### src/rtl/eq_band_scheduler.sv
// EQ band gain store with round-robin, tick-aligned coefficient set issue.
// One shared gain bus; each issue is followed by a settle window.
module eq_band_scheduler #(
   parameter int NBANDS = 5,
   parameter int SETTLE = 16,
   parameter int GMAX   = 12
) (
   input  logic              i_clk,
   input  logic              i_rst_n,
   input  logic [2:0]        i_band_sel,
   input  logic              i_up,
   input  logic              i_down,
   input  logic              i_sample_tick,
   output logic [NBANDS-1:0] o_set,
   output logic [15:0]       o_gain,
   output logic              o_busy,
   output logic [15:0]       o_disp_gain
);
   localparam int CW = $clog2(SETTLE + 1);
   localparam logic signed [15:0] G_HI = 16'(GMAX);
   localparam logic signed [15:0] G_LO = -G_HI;

   typedef enum logic [1:0] {
      S_IDLE,
      S_WAIT_TICK,
      S_ISSUE,
      S_SETTLE
   } state_t;

   state_t             state_q, state_d;
   logic signed [15:0] gain_q [NBANDS];
   logic [NBANDS-1:0]  pend_q;
   logic [2:0]         band_q, band_d, last_q, pick;
   logic signed [15:0] lat_q, lat_d, pick_gain;
   logic [CW-1:0]      cnt_q, cnt_d;
   logic signed [15:0] cur, nxt;
   logic [3:0]         idx;
   logic               sel_ok, changed, found, issuing;

   always_comb begin
      cur    = '0;
      sel_ok = 1'b0;
      for (int k = 0; k < NBANDS; k++) begin
         if (i_band_sel == 3'(k)) begin
            cur    = gain_q[k];
            sel_ok = 1'b1;
         end
      end
      nxt = cur;
      if (i_up && !i_down && cur < G_HI)
         nxt = cur + 16'sd1;
      else if (i_down && !i_up && cur > G_LO)
         nxt = cur - 16'sd1;
      changed = sel_ok && (nxt != cur);
   end

   assign o_disp_gain = cur;

   // round-robin: first pending band after last_q, wrapping
   always_comb begin
      found     = 1'b0;
      pick      = last_q;
      idx       = '0;
      pick_gain = '0;
      for (int i = 1; i <= NBANDS; i++) begin
         if (!found) begin
            idx = {1'b0, last_q} + 4'(i);
            if (idx >= 4'(NBANDS))
               idx = idx - 4'(NBANDS);
            if (pend_q[idx[2:0]]) begin
               found = 1'b1;
               pick  = idx[2:0];
            end
         end
      end
      for (int k = 0; k < NBANDS; k++) begin
         if (pick == 3'(k))
            pick_gain = gain_q[k];
      end
   end

   always_comb begin
      state_d = state_q;
      band_d  = band_q;
      lat_d   = lat_q;
      cnt_d   = cnt_q;
      unique case (state_q)
         S_IDLE: begin
            if (found) begin
               band_d  = pick;
               lat_d   = pick_gain;
               state_d = S_WAIT_TICK;
            end
         end
         S_WAIT_TICK: begin
            if (i_sample_tick)
               state_d = S_ISSUE;
         end
         S_ISSUE: begin
            cnt_d   = '0;
            state_d = S_SETTLE;
         end
         S_SETTLE: begin
            if (cnt_q == CW'(SETTLE - 1))
               state_d = S_IDLE;
            else
               cnt_d = cnt_q + 1'b1;
         end
         default: state_d = S_IDLE;
      endcase
   end

   assign issuing = (state_q == S_ISSUE);
   assign o_busy  = (state_q != S_IDLE);
   assign o_gain  = lat_q;

   always_comb begin
      o_set = '0;
      for (int k = 0; k < NBANDS; k++)
         o_set[k] = issuing && (band_q == 3'(k));
   end

   always_ff @(posedge i_clk or negedge i_rst_n) begin
      if (!i_rst_n) begin
         state_q <= S_IDLE;
         band_q  <= '0;
         lat_q   <= '0;
         cnt_q   <= '0;
         last_q  <= 3'(NBANDS - 1);
      end else begin
         state_q <= state_d;
         band_q  <= band_d;
         lat_q   <= lat_d;
         cnt_q   <= cnt_d;
         if (issuing)
            last_q <= band_q;
      end
   end

   // pending clears on issue only if the stored gain is what went out
   always_ff @(posedge i_clk or negedge i_rst_n) begin
      if (!i_rst_n) begin
         pend_q <= '0;
         for (int k = 0; k < NBANDS; k++)
            gain_q[k] <= '0;
      end else begin
         for (int k = 0; k < NBANDS; k++) begin
            if (changed && i_band_sel == 3'(k)) begin
               gain_q[k] <= nxt;
               pend_q[k] <= 1'b1;
            end else if (issuing && band_q == 3'(k) &&
                         gain_q[k] == lat_q) begin
               pend_q[k] <= 1'b0;
            end
         end
      end
   end
endmodule

### config.mk
export PLATFORM = ihp-sg13g2
export DESIGN_NAME = eq_band_scheduler
export DESIGN_NICKNAME = d
export VERILOG_FILES = /design/src/rtl/eq_band_scheduler.sv
export SDC_FILE = /design/constraint.sdc
export NUM_CORES = 1
export LEC_CHECK = 0
export ABC_AREA = 1
export BUFFER_PORTS_ARGS = -buffer_cell sg13g2_buf_1
export CORE_AREA = 18 18 195 198
export DETAILED_ROUTE_END_ITERATION = 16
export DIE_AREA = 0 0 213 216
export HOLD_SLACK_MARGIN = 0.03
export SYNTH_ARGS = -nofsm -noshare
export SYNTH_HDL_FRONTEND = slang
export SYNTH_SLANG_ARGS = --single-unit
### constraint.sdc
create_clock -name i_clk -period 4.2 [get_ports i_clk]
set_clock_uncertainty 0.15 [all_clocks]
set_input_delay 0.84 -clock i_clk [delete_from_list [all_inputs] [get_ports i_clk]]
set_output_delay 0.84 -clock i_clk [all_outputs]
set_load 0.02 [all_outputs]
==> flow_summary.toml, run 1 <==
[run_status]
outcome = "finished with violations"
violations = "fanout limit"

[clocking]
clkSlewWorstSetupHoldPaths_ns = 0.02
cts_tree = "built"
ctsHoldBuffers = 0
cts_buffers = 49
htree_levels = 5
cts.sinks = 114
cts_resized = 0
clock_latency_ns = 0.39
post-cts-setup-buffer-count = 0
clockBufferDepth = 3
cts_root_buf = "buf_8"

[yosys]
syn_area_um2 = 14500
avgSynthCellArea_um2 = 13.2
ys_top_cells_by_area = "dfrbpq_1 (39%), nand2_1 (7.8%), nor2_1 (7.7%)"
synth_seq_cells = 114
synth_cell_types = 35
postSynthCellCount = 1098
ys_seq_area_frac = 0.385
yosysTopAreaCell = "dfrbpq_1"
synth_commonest_cells = "nand2_1 (155), nor2_1 (153), a21oi_1 (114), dfrbpq_1 (114), inv_1 (101)"
synthFlopType = "dfrbpq_1"
synth_top_area_share = 0.385
yosys_warnings = 1
synth_fp_nets = 1106
yosysMostFrequentCell = "nand2_1"

[setup_path]
critPathLaunchType = "input pin"
r2r-end = "o_gain[3]"
crit_type = "input pin to output pin"
cp.arrival_ns = 2.39
r2r-start = "last_q[2]"
ff2ff_setup_slack_ns = 1.11
crit_required_ns = 3.21
reg2regPathDepth = 19
worstSetupEndpointType = "output pin"
critical_path.max_fanout = 8

[worst_hold_path]
hold_class = "flip-flop to flip-flop"
min_from = "cnt_q[4]"
hold_path_depth = 1
holdPathEnd = "cnt_q[4]"

[cells_and_area]
drive_gt1_frac = 0.103
area_growth_pct = 11.3
antenna-diode-count = 0
final_nets = 1208

[grt]
grt_overflow_total = 0
antenna_found_initial = 0
grtUsageTotal = 0.110
grt_first_pass_wirelength_um = 56800
grt_max_degree = 17
first_global_vias = 7813

[drt]
wirelength_um = 37700
final_antenna_net_count = 0
drt-vias-per-instance = 6.75
wl_metal3_um = 17800
vias = 8175
wl_metal4_um = 2730
dr.first_iter.drc_count = 700
drc_errors = 0
metal2_length_um = 16900
routedWlPerCell_um = 31.1
dr.pass1.iters = 5

[power_and_ir_drop]
irDropWorstVdd_mv = 5.23
cellPowerDensity_nw_per_um2 = 442
leakagePower_nw = 1030
total_power_mw = 7.14
p_int_mw = 4.20
power_switching_share = 0.412
comb_power_share = 0.399
clkPwrFrac = 0.223
seq_power_share = 0.378
power_switching_mw = 2.94

[place]
finalWeightedCongestion = 0.498
numPortBuffers = 45
place_hpwl_um = 29600

[die]
core_area_um2 = 31400
die_y_um = 216
tap_cells = 0
dieArea_um2 = 46000
top_level_ports = 46
fp-row-count = 47
start_util = 0.462
die_x_um = 213

[sta]
max_freq_ghz = 0.296
finalMaxSlewViolations = 0
tns_ns = 0
fin_crit_sh = 0.805
hold_viol_final = 0
rsz0062_at_grt = "no"
slew_headroom = 0.814
fin_crit_ns = 3.38
setup_viol = 0
worstMarginPinSlew_ns = 0.467
drv_fanout = 1

[run]
maxCapViolations = 0
-- power groups by stage --
stage	combinational [mW]	clock (mW)	sequential (mW)
CTS	2.79	1.60	2.68
finish	2.85	1.59	2.70
detailed placement	2.78	0	2.69
global route	3.15	1.67	2.75
global placement	2.76	0	2.70
floorplan	2.32	0	2.37
-- area by class of cell --
class / instances / area (um2)
fill: 1883 / 15300
multi-input combinational: 802 / 7420
sequential: 114 / 5580
clock buffer: 49 / 1500
timing repair buffer: 119 / 876
inverter: 114 / 673
clock inverter: 14 / 76.2
-- kinds of logic after synthesis --
logic type,Yosys count,synth area share
AOI/OAI and AO/OA,208,0.138
xor gates and xnor gates,61,0.0611
buffers and inverters,182,0.103
DFF,114,0.385
muxes,2,0.00250
and+or+nand+nor,531,0.310
-- critical path: stages --
cell     delay, ns
buf_1         0.11
buf_1         0.21
nor2_2        0.12
nand2_2       0.05
buf_1         0.20
inv_4         0.10
nand2_1       0.05
nand2_1       0.05
nor2_1        0.14
buf_1         0.19
inv_1         0.18
buf_1         0.15
-- cells in the final DEF, fill, tap and decap left out, types with 14 or more instances in the layout --
cell type / instances
nor2_2: 22
a22oi_1: 25
nand3_1: 83
dfrbpq_1: 114
nand4_1: 25
nor3_1: 19
a21oi_1: 114
nand2_1: 155
o21ai_1: 54
xor2_1: 36
buf_16: 16
buf_8: 33
nor2_1: 153
xnor2_1: 25
nor2b_1: 14
inv_1: 115
nand2_2: 23
buf_1: 115
-- flip-flops by register name, indices dropped and copies added (netlist names) --
| register | cells |
|---|---|
| gain_q | 80 |
| o_gain | 16 |
| cnt_q | 5 |
| pend_q | 5 |
| band_q | 3 |
| last_q | 3 |
| state_q | 2 |
-- layer usage --
metal / global-route usage / up-vias / part of all wire
Metal2: 0.254 / 3820 / 0.45
Metal1: - / 3923 / -
Metal3: 0.187 / 409 / 0.47
Metal4: 0.00357 / 23 / 0.072
Metal5: 0 / - / 0.0054
-- metrics by stage --
step	worst slack, ns	utilization	instances	hold WS (ns)	area [um2]
2_1_floorplan	1.41	-	1098	0.108	14500
3_3_place_gp	0.599	0.464	1149	0.117	14600
3_5_place_dp	0.567	0.464	1149	0.123	14600
4_1_cts	0.840	0.514	1212	0.131	16100
6_report	0.818	0.514	1212	0.131	16100
5_1_grt	0.687	0.514	1212	0.142	16100
-- how the worst max path moves through the flow --
stage                     slack, ns     startpoint        endpoint  depth (start not counted)
final                          0.82  i_band_sel[2]  o_disp_gain[0]                         12
after global routing           0.69  i_band_sel[2]  o_disp_gain[0]                         12
after CTS                      0.84  i_band_sel[2]  o_disp_gain[0]                         12
after detailed placement       0.57  i_band_sel[2]      gain_q[55]                         20
after global placement         0.60  i_band_sel[2]      gain_q[55]                         20
after floorplan                1.41  i_band_sel[2]      gain_q[14]                         22
No activity file was read; power rests on OpenSTA's default activity.
==> inputs of run 2 (changes only) <==
Settings changed: ABC_AREA 1 to 0, CORE_AREA 18 18 195 198 to 18 18 199 202, DIE_AREA 0 0 213 216 to 0 0 217 220.
Clock period 4.2 ns to 3.4 ns, I/O delays scaled along.
==> flow_summary.toml, run 2 <==
[run_status]
outcome = "finished with violations"
violations = "fanout limit"

[drt]
final_antenna_net_count = 0
drt-vias-per-instance = 6.89
dr.first_iter.drc_count = 459
wirelength_um = 35000
vias = 7121
dr.pass1.iters = 5
drc_errors = 0
routedWlPerCell_um = 33.9

[setup_path]
crit_type = "input pin to flip-flop"
critPathLaunchType = "input pin"
cpMaxStageDelayCell = "nor2b_1"
worstSetupEndpointType = "flip-flop"
cpMostUsedCell = "buf_1"
cp.arrival_ns = 3.01
max_stage_delay_ns = 0.27
worstPathCellList = "buf_1 > buf_2 > buf_1 > nor2b_1 > a22oi_1 > nor4_1 > and4_1 > a21o_1 > a21o_1 > nand3_1 > buf_1 > mux2_1"
crit_required_ns = 3.49
crit_family = "simple AND/OR/NAND/NOR gates"
worst-path-buf-inv = 4
critical_path.max_fanout = 8

[sta]
tns_ns = 0
hold_viol_final = 0
rsz0062_at_grt = "no"
max_freq_ghz = 0.343
setup_viol = 0
finalMaxSlewViolations = 0
slew_headroom = 0.785
fin_crit_ns = 2.91
fin_ws_ns = 0.487
worstMarginPinSlew_ns = 0.538
fin_crit_sh = 0.857
drv_fanout = 1

[clocking]
cts_tree = "built"
clkSlewWorstSetupHoldPaths_ns = 0.02
htree_levels = 5
clockBufferDepth = 3
cts_root_buf = "buf_8"
cts.sinks = 114
cts_resized = 0
cts_buffers = 49
clock_latency_ns = 0.37
ctsHoldBuffers = 0
post-cts-setup-buffer-count = 0

[yosys]
synth_comb_area_leader = "multiplexers"
synth_top_area_share = 0.369
yosysTopAreaCell = "dfrbpq_1"
synthXorXnorAreaFrac = 0.0891
synthFlopType = "dfrbpq_1"
ys_top_cells_by_area = "dfrbpq_1 (37%), mux2_1 (17%), xor2_1 (4.8%)"
yosysMostFrequentCell = "mux2_1"
synth_commonest_cells = "mux2_1 (143), dfrbpq_1 (114), xor2_1 (50), a21oi_1 (48), buf_1 (47)"
synth_fp_nets = 917
synth_mux_area_frac = 0.196
ys_seq_area_frac = 0.369
avgSynthCellArea_um2 = 16.7
postSynthCellCount = 909
synth_compound_area_frac = 0.117
synth_cell_types = 38
syn_area_um2 = 15100
synth_seq_cells = 114
yosys_warnings = 1
synth-simple-area-share = 0.143

[cells_and_area]
drive_gt1_frac = 0.0833
antenna-diode-count = 0
largest_register_ffs = 80
area_growth_pct = 11.3
final_cell_mix = "mux2_1 (143), buf_1 (139), dfrbpq_1 (114), inv_1 (60), xor2_1 (50)"
final_nets = 1029
layout_commonest_cell = "mux2_1"
design_area_um2 = 16900
largest_register = "gain_q"

[worst_hold_path]
hold_class = "flip-flop to flip-flop"

[power_and_ir_drop]
cellPowerDensity_nw_per_um2 = 412
irDropWorstVdd_mv = 16.0
leakagePower_nw = 1100

[die]
top_level_ports = 46
dieArea_um2 = 47700
die_y_um = 220
tap_cells = 0
fp-row-count = 48
die_x_um = 217
core_area_um2 = 32700
start_util = 0.463

[grt]
grt_overflow_total = 0
grt_max_degree = 17
grt_first_pass_wirelength_um = 52900
grtUsageTotal = 0.0984
first_global_vias = 7207
antenna_found_initial = 0

[run]
maxCapViolations = 0

[place]
postPlaceCellArea_um2 = 15300
dp_slack_ns = 0.174
numPortBuffers = 45
finalWeightedCongestion = 0.492
place_hpwl_um = 26900
run 2: changes by cell type after synthesis, sizes merged, moves of 58 or more:
cell   previous run  this run
nor2            175        23
nand3            83        25
inv             114        51
a21oi           118        51
nand2           178        42
mux2              2       156
run 2: worst min-delay path, cell delays in order, from the launching register on:
cell      delay, ns
dfrbpq_1       0.16
inv_1          0.04
a22oi_1        0.05
run 2: path summary, 6_finish.rpt:
kind	from	endpoint	slack (ns)	depth (start not counted)
min reg2reg	cnt_q[3]	cnt_q[3]	0.14	2
max in group asynchronous	i_rst_n	state_q[0]	1.76	5
min in group asynchronous	i_rst_n	gain_q[6]	0.48	1
max reg2reg	last_q[0]	o_gain[9]	0.59	12
min	cnt_q[3]	cnt_q[3]	0.14	2
max	i_band_sel[0]	gain_q[74]	0.49	12
run 2: cells by family (layout without fill, tap and decap cells):
group | count (synthesis) | in the layout
AOI/OAI and AO/OA | 170 | 170
xor gates and xnor gates | 93 | 93
buffers and inverters | 140 | 264
DFF | 114 | 114
muxes | 159 | 159
and+or+nand+nor | 233 | 233
run 2: metal layers:
metal   wire (um)  up-vias  track usage
Metal1          -     3505            -
Metal2      17600     3411        0.245
Metal5         19        -            0
Metal3      15900      203        0.158
Metal4       1480        2      0.00112
run 2: final cells by class:
cell class / count / area (um2)
clock buffers: 49 / 1500
clock inverters: 14 / 76.2
fillers: 1853 / 15900
inverters: 51 / 290
multi-input cells: 655 / 8250
flip-flops and latches: 114 / 5580
repair buffers: 150 / 1160
run 2: per-stage QoR:
| step | power (mW) | hold slack [ns] | instances | utilization |
|---|---|---|---|---|
| after floorplan | 4.36 | 0.114 | 909 | - |
| after detailed placement | 4.93 | 0.136 | 970 | 0.467 |
| after CTS | 6.92 | 0.143 | 1033 | 0.515 |
| final | 6.94 | 0.136 | 1033 | 0.515 |
| after global placement | 4.93 | 0.128 | 970 | 0.467 |
| after global routing | 7.26 | 0.173 | 1033 | 0.515 |
run 2: power breakdown:
part           total [mW]  internal [mW]  switching [mW]
clock network        1.98           1.40           0.579
registers            2.85           2.40           0.457
logic                2.10           1.04            1.06
total                6.94           4.84            2.10
